==> config.mk <==
export PLATFORM = asap7
export DESIGN_NAME = alu_share_arbiter
export DESIGN_NICKNAME = d
export VERILOG_FILES = /design/src/rtl/alu_share_arbiter.sv
export SDC_FILE = /design/constraint.sdc
export NUM_CORES = 1
export LEC_CHECK = 0
export BUFFER_PORTS_ARGS = -buffer_cell BUFx2_ASAP7_75t_R
export CAP_MARGIN = 20
export CORE_MARGIN = 1.2
export CORE_UTILIZATION = 40
export CORNER = BC
export DETAILED_ROUTE_END_ITERATION = 10
export PLACE_DENSITY = 0.76
export RECOVER_POWER = 100
export SLEW_MARGIN = 25
export SYNTH_ARGS = -nofsm -noshare
export SYNTH_HDL_FRONTEND = slang
export SYNTH_SLANG_ARGS = --single-unit
==> constraint.sdc <==
# times in ps, capacitances in fF
create_clock -name clk -period 340 [get_ports clk]
set_input_delay 68 -clock clk [delete_from_list [all_inputs] [get_ports clk]]
set_output_delay 68 -clock clk [all_outputs]
set_load 2 [all_outputs]
==> src/rtl/alu_share_arbiter.sv <==
// alu_share_arbiter
//   Shares one combinational ALU between two requesters. A round-robin
//   grant picks a requester in IDLE and latches its aluop and operands. The
//   ALU is driven from those registers for one EXEC cycle, and its result is
//   captured. The result is then returned on the owner's response channel
//   with a valid/ready handshake.
//
// Ports
//   clk, rst_n                    clock, asynchronous active-low reset
//   reqN_valid/ready              operation request handshake (N = 0, 1)
//   reqN_aluop/opr_a/opr_b        operation code and operands
//   rspN_valid/ready/res          result handshake and result value
//   alu_opr_a/opr_b/aluop         registered operands to the shared ALU
//   alu_rs1, alu_pc_out           operand A views (rs1 field, AUIPC PC)
//   alu_opr_res                   combinational result from the shared ALU
//   stat_grant0/1                 saturating accept counters
//                                 (only when ALU_SHARE_STATS_EN is defined)
//
// Optional feature macro: ALU_SHARE_STATS_EN
module alu_share_arbiter #(
  parameter int XLEN = 32,
  parameter int OPW  = 4
) (
  input  logic            clk,
  input  logic            rst_n,
  input  logic            req0_valid,
  output logic            req0_ready,
  input  logic [OPW-1:0]  req0_aluop,
  input  logic [XLEN-1:0] req0_opr_a,
  input  logic [XLEN-1:0] req0_opr_b,
  output logic            rsp0_valid,
  input  logic            rsp0_ready,
  output logic [XLEN-1:0] rsp0_res,
  input  logic            req1_valid,
  output logic            req1_ready,
  input  logic [OPW-1:0]  req1_aluop,
  input  logic [XLEN-1:0] req1_opr_a,
  input  logic [XLEN-1:0] req1_opr_b,
  output logic            rsp1_valid,
  input  logic            rsp1_ready,
  output logic [XLEN-1:0] rsp1_res,
  output logic [XLEN-1:0] alu_opr_a,
  output logic [XLEN-1:0] alu_opr_b,
  output logic [OPW-1:0]  alu_aluop,
  output logic [4:0]      alu_rs1,
  output logic [XLEN-1:0] alu_pc_out,
`ifdef ALU_SHARE_STATS_EN
  output logic [15:0]     stat_grant0,
  output logic [15:0]     stat_grant1,
`endif
  input  logic [XLEN-1:0] alu_opr_res
);

  typedef enum logic [1:0] {
    ST_IDLE = 2'd0,
    ST_EXEC = 2'd1,
    ST_RESP = 2'd2
  } state_e;

  state_e          state_q, state_d;
  logic            ptr_q, ptr_d;      // 0: prefer req0, 1: prefer req1
  logic            owner_q, owner_d;  // requester that owns the current op
  logic [OPW-1:0]  aluop_q, aluop_d;
  logic [XLEN-1:0] opr_a_q, opr_a_d;
  logic [XLEN-1:0] opr_b_q, opr_b_d;
  logic [XLEN-1:0] res_q, res_d;
  logic            grant0;
  logic            grant1;
  logic            owner_rsp_ready;

  // Round-robin grant, only offered while idle
  always_comb begin
    grant0 = 1'b0;
    grant1 = 1'b0;
    if (state_q == ST_IDLE) begin
      if (req0_valid && req1_valid) begin
        grant0 = ~ptr_q;
        grant1 = ptr_q;
      end else begin
        grant0 = req0_valid;
        grant1 = req1_valid;
      end
    end else begin
      grant0 = 1'b0;
      grant1 = 1'b0;
    end
  end

  assign owner_rsp_ready = owner_q ? rsp1_ready : rsp0_ready;

  // Next-state logic: accept, execute, respond
  always_comb begin
    state_d = state_q;
    ptr_d   = ptr_q;
    owner_d = owner_q;
    aluop_d = aluop_q;
    opr_a_d = opr_a_q;
    opr_b_d = opr_b_q;
    res_d   = res_q;
    case (state_q)
      ST_IDLE: begin
        if (grant0 || grant1) begin
          state_d = ST_EXEC;
          owner_d = grant1;
          aluop_d = grant1 ? req1_aluop : req0_aluop;
          opr_a_d = grant1 ? req1_opr_a : req0_opr_a;
          opr_b_d = grant1 ? req1_opr_b : req0_opr_b;
        end else begin
          state_d = ST_IDLE;
        end
      end
      ST_EXEC: begin
        res_d   = alu_opr_res;
        state_d = ST_RESP;
      end
      ST_RESP: begin
        // Only the owner's ready ends the response; the other side is ignored
        if (owner_rsp_ready) begin
          state_d = ST_IDLE;
          ptr_d   = ~owner_q;
        end else begin
          state_d = ST_RESP;
        end
      end
      default: begin
        state_d = ST_IDLE;
      end
    endcase
  end

  // State, pointer and datapath registers
  always_ff @(posedge clk or negedge rst_n) begin
    if (!rst_n) begin
      state_q <= ST_IDLE;
      ptr_q   <= 1'b0;
      owner_q <= 1'b0;
      aluop_q <= {OPW{1'b0}};
      opr_a_q <= {XLEN{1'b0}};
      opr_b_q <= {XLEN{1'b0}};
      res_q   <= {XLEN{1'b0}};
    end else begin
      state_q <= state_d;
      ptr_q   <= ptr_d;
      owner_q <= owner_d;
      aluop_q <= aluop_d;
      opr_a_q <= opr_a_d;
      opr_b_q <= opr_b_d;
      res_q   <= res_d;
    end
  end

  // Ready is combinational from valid; requesters must not loop it back
  assign req0_ready = grant0;
  assign req1_ready = grant1;

  assign rsp0_valid = (state_q == ST_RESP) && !owner_q;
  assign rsp1_valid = (state_q == ST_RESP) &&  owner_q;
  assign rsp0_res   = res_q;
  assign rsp1_res   = res_q;

  // The ALU sees only registered values; they simply hold outside EXEC
  assign alu_opr_a  = opr_a_q;
  assign alu_opr_b  = opr_b_q;
  assign alu_aluop  = aluop_q;
  assign alu_rs1    = opr_a_q[4:0];
  assign alu_pc_out = opr_a_q;

`ifdef ALU_SHARE_STATS_EN
  logic [15:0] stat_grant0_q, stat_grant0_d;
  logic [15:0] stat_grant1_q, stat_grant1_d;

  // Saturating accept counters
  always_comb begin
    stat_grant0_d = stat_grant0_q;
    stat_grant1_d = stat_grant1_q;
    if (grant0 && (stat_grant0_q != 16'hFFFF)) begin
      stat_grant0_d = stat_grant0_q + 16'd1;
    end else begin
      stat_grant0_d = stat_grant0_q;
    end
    if (grant1 && (stat_grant1_q != 16'hFFFF)) begin
      stat_grant1_d = stat_grant1_q + 16'd1;
    end else begin
      stat_grant1_d = stat_grant1_q;
    end
  end

  // Counter registers
  always_ff @(posedge clk or negedge rst_n) begin
    if (!rst_n) begin
      stat_grant0_q <= 16'd0;
      stat_grant1_q <= 16'd0;
    end else begin
      stat_grant0_q <= stat_grant0_d;
      stat_grant1_q <= stat_grant1_d;
    end
  end

  assign stat_grant0 = stat_grant0_q;
  assign stat_grant1 = stat_grant1_q;
`endif

endmodule

Word-level counts from Yosys, hierarchy flattened

Index checks and enable logic that the tools add are counted.

Register bits after elaboration: 104
Bits in latches: 0
Bits in writable memories: 0
Memory bits (read-only): 0
Input port bits: 174
Output and inout bits: 173
Memories kept: 0

Add/subtract/negate cells: 0
Multipliers: 0
Divide/modulo/power cells: 0
$lt $le $gt $ge: 0
Eq/ne operators: 2
Shift operators: 0
Multiplexer cells: 11
Bitwise operators: 2
Reductions and logical operators: 8

Operator list:

| cell                                                                   | number |
|---|---|
| 32-bit two-way mux                                                     | 2 |
| 1-bit two-way mux                                                      | 6 |
| 2-bit case mux with 3 select lines                                     | 1 |
| 4-bit two-way mux                                                      | 1 |
| 2-bit AND reduction                                                    | 2 |
| 1-bit logical AND                                                      | 3 |
| 2-bit by 1-bit equality test with 1-bit output (second input constant) | 1 |
| 2-bit equality test (second input constant)                            | 1 |
| 2-bit zero test                                                        | 1 |
| 2-bit two-way mux                                                      | 1 |
| 1-bit inverter                                                         | 2 |
| 1-bit zero test                                                        | 1 |
| 1-bit logical OR                                                       | 1 |

Depth between registers and ports, before layout

Gate-level depths: netlist (run 1).

Depth in word-level cells: 6
Mapped depth: 8
Gate-level depth less buffers: 5

Worst setup path before layout (run 1)

OpenSTA, ideal clock, no wires.

Path kind: in2out
From: input port req1_valid
To: output port req1_ready
Data arrival time: 152.2 ps
Setup slack: 119.8 ps
Stages: 4
Cell sequence: BUFx2 NAND3x1 BUFx2 INVx1

Longest elaborated chain between the ends: 3

Ends and longest elaborated chain:

| item                | line | RTL |
|---|---|---|
| start: declaration  | 34   | `input logic req1_valid,` |
| 1-bit logical AND   | 76   | `if (req0_valid && req1_valid) begin` |
| 1-bit two-way mux * | 76   |  |
| 1-bit two-way mux * | 75   | `if (state_q == ST_IDLE) begin` |
| end: declaration    | 35   | `output logic req1_ready,` |

Mark *: on every way between the ends. The rest lies on a longest branch, timed or not.

Worst setup path in the final report (run 1)

From: register state_q[0]
To: register opr_b_q[21], in the netlist alu_opr_b[21]

Longest elaborated chain between the ends: 4

Ends and longest elaborated chain:

| item                                 | line    | RTL |
|---|---|---|
| start: declaration                   | 60      | `state_e state_q, state_d;` |
| start signal: assignment             | 142     | `state_q <= state_d;` |
| 2-bit zero test *                    | 75, 100 |  |
| 1-bit two-way mux                    | 75      |  |
| 1-bit logical OR                     | 102     | `if (grant0 \|\| grant1) begin` |
| 2-bit AND reduction (no source line) | --      |  |
| end signal: assignment               | 139     | `opr_b_q <= {XLEN{1'b0}};` |
| end signal: assignment               | 147     | `opr_b_q <= opr_b_d;` |
| end: declaration                     | 65      | `logic [XLEN-1:0] opr_b_q, opr_b_d;` |

Marked as above.
A chain may end at the register's enable or synchronous reset.

==> results.md, run 1 <==
* Outcome: finished, final reports clean
* Hold Buf Count CTS at 0
* Via count at 7,796
* CTS tree: built
* CTS root buffer: BUFx4
* Fin crit period at 304.1 ps
* TritonCTS Buffers at 9
* Postcts setup bufs at 0
* PwrDens at 24,160 nW/um2
* Initial DRC Count at 90
* Wire length on M2 at 905 um
* Final antenna-violating net count at 0
* Worst-Margin Slew at 282.7 ps
* M4 wire length at 317 um
* RSZ-0062 raised after global routing: false
* TNS Setup at 0 ps
* Nets at 1,277
* Leakage at 0.05256 uW
* Vias in the first global route at 7,429
* Rows at 56
* Post_cts resized at 0
* Peak supply drop at 8.793 mV
* Launching point of the worst reg2reg path: state_q[0]
* DP HPWL at 1915 um
* WL final at 2574 um
* Post-Syn Instances at 756
* Max clock buf depth at 2
* Port Buffers at 346
* Fillers at 1,248
* Relative slew slack at 0.1167
* Largest net degree at the start of global routing at 70
* Mapped cell area at 93.55 um2
* Crit-path max cell delay at 106 ps
* YS warnings at 1
* Starting Density at 0.4063
* Hold WS at 21.49 ps
* #FFs+latches synth at 104
* Wirelength per Cell at 2.112 um
* M3 routed WL at 1129 um
* Yosys top cell area share at 0.4214
* DRT Pass-1 Iters at 3
* Worst EP required at 383 ps
* Max-cap violations at 0
* Die height at 17.69 um
* Die area at 313.0 um2
* Clock transition at path regs at 26 ps
* CP Cell Sequence: AND2x4 > NAND3x1 > BUFx2 > AOI221x1
* Pre-CTS setup slack at 87.90 ps
* Area grow syn2layout at 28.68%
* First-pass GRT wire length at 3948 um
* CP top delay family: buffers and inverters
* Worst hold path class: primary input to asynchronous set/reset pin
* Max H-tree Level at 3
* Final Hold Fails at 0
* Post-synthesis sequential area ratio at 0.4214
* Area contributors post-synth: DFFASRHQNx1 (42%), AOI221x1 (15%), INVx1 (11%)
* Max Fclk at 3288 MHz
* Gr ovfl total at 0
* RD Place Congestion at 0.5774
* Max Used Layer: M5
* Data arrival, critical path at 347 ps
* Gr usage total at 0.09647
* Yosys cell types at 22
* Final period util at 0.8945
* Share of cells above drive strength 1 at 0.4029
* IO Count at 347
* Final setup violation count at 0
* Core Footprint at 230.2 um2
* DRC Markers at 0
* Critical setup path kind: flip-flop to flip-flop
* Layout Skew at 2.864 ps
* Type of origin of the critical path: flip-flop
* Bufs and invs on worst path at 1
* Max-slew violations at 0
* Synthesized area per cell at 0.1237 um2
* Non-Filler Instances at 1,219
* Crit path capture type: flip-flop
* Setup crit start: state_q[0]
* Placed Cells at 1,204
* Clock Sinks at 104
* Final worst setup slack at 35.87 ps
* CP max FO at 69
* N_diodes at 0
* Post-synth top area cell: DFFASRHQNx1
* Worst path slowest cell: BUFx2
* Vias/cell at 6.395
* Worst skew pair latency at 49 ps
* Die W at 17.69 um
-- worst register-to-register path, stage by stage, from the launching register on --
cell and delay [ps]:
DFFASRHQNx1 60, AND2x4 32, NAND3x1 29, BUFx2 106, AOI221x1 70
-- routing by layer --
| layer | vias up | track usage |
|---|---|---|
| M7 | - | 0 |
| M6 | 0 | 0 |
| M5 | 0 | 0.05005 |
| M4 | 211 | 0.04368 |
| M3 | 649 | 0.1746 |
| M2 | 4026 | 0.2100 |
| M1 | 2910 | - |
-- metrics by stage --
stage / total power, uW / cell area (um2) / util
final: 2909 / 120.4 / 0.5228
after global routing: 3028 / 120.4 / 0.5228
after CTS: 2927 / 120.7 / 0.5240
after detailed placement: 2678 / 118.7 / 0.5154
after global placement: 2659 / 118.7 / 0.5154
after floorplan: 2254 / 98.05 / -
-- cells in the mapped netlist --
cell         instances
AO21x1              33
TIEHIx1              1
OAI21x1              3
AND2x4               1
INVx1              242
AOI22x1              1
NAND3x1              1
OA211x2              1
BUFx6f               1
BUFx2              119
AO31x2               1
AND4x1              68
DFFASRHQNx1        104
NAND2x1              3
OA21x2               1
AOI221x1            68
BUFx4f               1
OR3x1                1
AND2x2              69
BUFx3                3
INVx2                1
AND3x1              33
-- cells in the final DEF (no fill, tap or decap), drive strengths merged, types with 2 or more instances in the layout --
| cell | netlist | routed |
|---|---|---|
| AND2 | 70 | 70 |
| AO21 | 33 | 33 |
| DFFASRHQN | 104 | 104 |
| BUF | 124 | 366 |
| NAND2 | 3 | 3 |
| TIEHI | 1 | 104 |
| AND4 | 68 | 68 |
| OAI21 | 3 | 3 |
| INV | 243 | 247 |
| AND3 | 33 | 33 |
| CKINVDC | 0 | 2 |
| AOI221 | 68 | 68 |
-- report_power, final --
| part | total (uW) | leakage [uW] | internal, uW | switching [uW] |
|---|---|---|---|---|
| clock network | 254 | 0.00119 | 79.8 | 174 |
| logic | 1680 | 0.0390 | 732 | 948 |
| registers | 974 | 0.0124 | 822 | 152 |
| total | 2910 | 0.0526 | 1630 | 1270 |
-- flip-flops by register name, summed over array words and instances, names as in the netlist --
| signal | flops |
|---|---|
| alu_aluop | 4 |
| alu_opr_a | 32 |
| alu_opr_b | 32 |
| owner_q | 1 |
| ptr_q | 1 |
| rsp0_res | 32 |
| state_q | 2 |
-- cell families after synthesis --
logic type,count (synthesis),share of synthesized area
simple gates,176,0.1766
other cells,1,0.0004676
compound gates,108,0.1894
flops,104,0.4214
buf+inv,367,0.2121
-- cell type report --
type                            instances  area [um2]  share of cell area
Inverter                              243       10.63             0.08830
Timing Repair Buffer                  357       26.23              0.2179
Tie cell                              104       4.549             0.03779
Clock buffer                            9      0.9185            0.007631
Tap cell                              112       3.266             0.02713
Sequential cell                       104       39.42              0.3275
Multi-Input combinational cell        284       34.29              0.2849
Clock inverter                          6       1.064            0.008842
-- path summary, 6_finish.rpt --
kind	slack, ps	cells past startpoint	endpoint
worst max-delay path	36	4	alu_opr_b[21]
worst min-delay path	21	1	alu_opr_b[11]
worst max register to register	36	4	alu_opr_b[21]
worst min register to register	44	1	owner_q
max in group asynchronous	210	2	alu_opr_b[24]
min in group clk	29	2	rsp0_res[0]
Note: power is estimated with default switching activity, not from simulation.
==> run 2: changes to the inputs <==
clock period = 300 ps   (was 340 ps; I/O delays follow)
==> results.md, run 2 (same netlist as run 1, synthesis figures left out) <==
* Vias/cell at 6.376
* Reg2Reg Depth at 6
* RD Place Congestion at 0.5884
* Worst hold path class: primary input to asynchronous set/reset pin
* Max Fclk at 3604 MHz
* Worst path slowest cell: DFFASRHQNx1
* Clock transition at path regs at 24 ps
* Worst R2R End: alu_opr_b[19]
* DRC Markers at 0
* Type of origin of the critical path: flip-flop
* Gr ovfl total at 0
* CP top delay family: buffers and inverters
* Max H-tree Level at 3
* IO Count at 347
* Setup crit start: state_q[0]
* Most frequent cells in the layout: BUFx2 (353), INVx1 (243), DFFASRHQNx1 (104), TIEHIx1 (104), AND2x2 (69)
* Core Footprint at 230.2 um2
* PwrDens at 27,520 nW/um2
* Crit path capture type: flip-flop
* Hold Buf Count CTS at 0
* Bufs and invs on worst path at 2
* Worst-Margin Slew at 174.5 ps
* Worst skew pair latency at 50 ps
* Postcts setup bufs at 0
* Worst EP required at 335 ps
* CTS tree: built
* CP Cell Sequence: AND2x4 > OAI21x1 > INVx1 > BUFx6f > AND2x2 > AOI221x1
* M3 routed WL at 1136 um
* Leakage at 0.05304 uW
* Post_cts resized at 0
* Final antenna-violating net count at 0
* Crit path to: alu_opr_b[19]
* Wirelength per Cell at 2.109 um
* N_diodes at 0
* Relative slew slack at 0.4546
* R2r setup slk at 23 ps
* Non-Filler Instances at 1,222
* Critical setup path kind: flip-flop to flip-flop
* Final setup violation count at 0
* Final Hold Fails at 0
* M4 wire length at 322 um
* Port Buffers at 346
* Share of cells above drive strength 1 at 0.4045
* Crit-path max cell delay at 61 ps
* Data arrival, critical path at 312 ps
* Area grow syn2layout at 29.18%
* Clock Sinks at 104
* Fin crit period at 277.5 ps
* Initial DRC Count at 109
* Largest net degree at the start of global routing at 70
* Vias in the first global route at 7,382
* TritonCTS Buffers at 9
* Gr usage total at 0.09645
* Max-cap violations at 0
* TNS Setup at 0 ps
* First-pass GRT wire length at 3925 um
* Via count at 7,791
* Final period util at 0.9248
* CP max FO at 52
* Placed Cells at 1,205
* CTS root buffer: BUFx4
* Launching point of the worst reg2reg path: state_q[0]
* DP HPWL at 1922 um
* Die area at 313.0 um2
* DRT Pass-1 Iters at 4
* Die height at 17.69 um
* Max clock buf depth at 2
* Starting Density at 0.4063
* Peak supply drop at 7.274 mV
* Die W at 17.69 um
* RSZ-0062 raised after global routing: false
* WP depth at 6
* Rows at 56
* WL final at 2577 um
* Most common cell after layout, fill and taps aside: BUFx2
* Wire length on M2 at 894 um
* Nets at 1,279
* Layout Skew at 4.247 ps
* Max-slew violations at 0
* Outcome: finished, final reports clean
-- run 2: cell count changes in the layout (fill, tap and decap cells not counted), sizes merged --
cell  change
INV       -1
BUF       +4
-- run 2: worst min path at each step --
stage / from / endpoint / slack (ps)
global placement: owner_q / owner_q / 44
global route: rst_n / alu_opr_b[11] / 16
finish: rst_n / alu_opr_b[11] / 16
CTS: rst_n / alu_opr_b[11] / 18
detailed placement: owner_q / owner_q / 44
floorplan: owner_q / owner_q / 41
-- run 2: layout make-up --
type,instances,area [um2]
tie,104,4.549
timing repair buffer,359,26.40
tap,112,3.266
clock inverter,5,0.9477
sequential,104,39.42
fill,1247,109.4
multi-input combinational,284,34.29
inverter,243,10.63
clock buffer,11,1.327
-- run 2: stage by stage --
stage	hold WS [ps]	cell area, um2	total power [uW]	util	worst slack [ps]
after floorplan	41.17	98.05	2555	-	95.76
after detailed placement	44.02	118.9	3032	0.5163	57.51
after CTS	18.08	121.1	3348	0.5262	28.28
after global routing	16.20	120.8	3461	0.5248	16.33
after global placement	43.76	118.9	3016	0.5163	60.57
final	16.05	120.8	3325	0.5248	22.55
-- run 2: routing by layer --
metal | up-vias | part of all wire | GRT usage
M1 | 2915 | - | -
M2 | 4041 | 0.35 | 0.2118
M3 | 618 | 0.44 | 0.1719
M4 | 217 | 0.12 | 0.04453
M5 | 0 | 0.086 | 0.05081
M6 | 0 | 0 | 0
M7 | - | 0 | 0
-- run 2: power breakdown --
group	internal [uW]	total, uW	switching (uW)
registers	931	1100	171
clock network	125	322	197
logic	827	1900	1070
total	1880	3330	1440
==> run 3: changes to the inputs <==
CAP_MARGIN = 15   (was 20)
MAX_ROUTING_LAYER = M5   (was default)
REMOVE_ABC_BUFFERS = 1   (was default)
==> results.md, run 3 (same netlist as run 1, synthesis figures left out) <==
* Starting Density at 0.4063
* Wire length on M2 at 981 um
* WL final at 2584 um
* Hold Buf Count CTS at 0
* Max-slew violations at 0
* M4 wire length at 370 um
* Nets at 1,280
* Postcts setup bufs at 0
* Crit-path max cell delay at 61 ps
* Worst skew pair latency at 50 ps
* Final setup violation count at 0
* Max Fclk at 3816 MHz
* Leakage at 0.05299 uW
* First-pass GRT wire length at 3956 um
* Post-DP Area at 119.0 um2
* Most frequent cells in the layout: BUFx2 (353), INVx1 (243), DFFASRHQNx1 (104), TIEHIx1 (104), AND2x2 (69)
* CP max FO at 25
* DP HPWL at 1961 um
* Area grow syn2layout at 28.69%
* TritonCTS Buffers at 9
* Worst R2R End: alu_opr_b[7]
* Final Core Density at 0.5229
* Crit path capture type: output port
* RSZ-0062 raised after global routing: false
* Type of origin of the critical path: flip-flop
* Outcome: finished, final reports clean
* Worst EP required at 240 ps
* Worst hold path class: primary input to asynchronous set/reset pin
* Worst-Margin Slew at 196.1 ps
* PwrDens at 27,490 nW/um2
* Vias in the first global route at 7,478
* Max-cap violations at 0
* Final worst setup slack at 37.91 ps
* Rows at 56
* Data arrival, critical path at 202 ps
* CTS tree: built
* Final Hold Fails at 0
* Die area at 313.0 um2
* Max clock buf depth at 2
* R2r setup slk at 40 ps
* Relative slew slack at 0.3873
* Critical setup path kind: flip-flop to output port
* Die height at 17.69 um
* Cell area after layout at 120.4 um2
* Pre-CTS setup slack at 72.86 ps
* DRC Markers at 0
* Setup crit start: state_q[0]
* Final period util at 0.8736
* Fin crit period at 262.1 ps
* Gr usage total at 0.1264
* Clock transition at path regs at 23 ps
* Reg2Reg Depth at 6
* Worst path slowest cell: DFFASRHQNx1
* M3 routed WL at 1080 um
* Vias/cell at 6.335
* Wirelength per Cell at 2.113 um
* Layout Skew at 3.910 ps
* Final antenna-violating net count at 0
* Fillers at 1,301
* CP top delay family: flip-flops
* Core Footprint at 230.2 um2
* Initial DRC Count at 95
* Port Buffers at 346
* CP Cell Sequence: AND2x4 > OA211x2 > BUFx2
* Max H-tree Level at 3
* Most common cell after layout, fill and taps aside: BUFx2
* Die W at 17.69 um
* N_diodes at 0
* DRT Pass-1 Iters at 3
* Launching point of the worst reg2reg path: state_q[0]
* Clock Sinks at 104
* IO Count at 347
* Largest net degree at the start of global routing at 70
* Via count at 7,748
* Peak supply drop at 8.980 mV
* Share of cells above drive strength 1 at 0.4050
* Post_cts resized at 0
* Gr ovfl total at 0
* Bufs and invs on worst path at 1
* RD Place Congestion at 0.6086
* CTS root buffer: BUFx4
run 3: cell count changes in the layout (fill, tap and decap cells not counted), sizes merged:
| cell | delta |
|---|---|
| CKINVDC | -2 |
| INV | +2 |
| BUF | +1 |
run 3: how the worst max path moves through the flow:
stage,to,cells after the start,slack (ps)
floorplan,alu_aluop[0],5,-207
global placement,alu_opr_b[17],6,78
detailed placement,alu_opr_b[25],6,73
CTS,rsp0_valid,4,34
global route,rsp0_valid,4,23
finish,req0_ready,3,38
run 3: power breakdown:
group | switching (uW) | total, uW | internal [uW]
Clock | 186 | 298 | 111
Combinational | 1080 | 1910 | 831
Sequential | 175 | 1110 | 931
run 3: metrics by stage:
stage	cells	hold WS, ps	TNS (ps)	total power [uW]
finish	1223	19.61	0	3310
global route	1223	19.06	0	3444
CTS	1223	19.68	0	3331
detailed placement	1207	44.02	0	3041
global placement	1207	43.25	0	3023
floorplan	735	41.21	-14606	2321
run 3: routing by layer:
layer  track usage  vias up  share of wire
M7               -        -              0
M4         0.04969      138           0.14
M5         0.04002        0          0.059
M6               -        0              0
M1               -     2917              -
M3          0.1697      661           0.42
M2          0.2227     4032           0.38
run 3: cell type report:
class                      count  area (um2)  share of cell area
sequential                   104       39.42              0.3275
multi-input combinational    284       34.29              0.2848
timing repair buffer         360       26.54              0.2204
inverter                     243       10.63             0.08829
tie                          104       4.549             0.03779
tap                          112       3.266             0.02713
clock buffer                  11       1.225             0.01017
clock inverter                 5      0.4666            0.003876
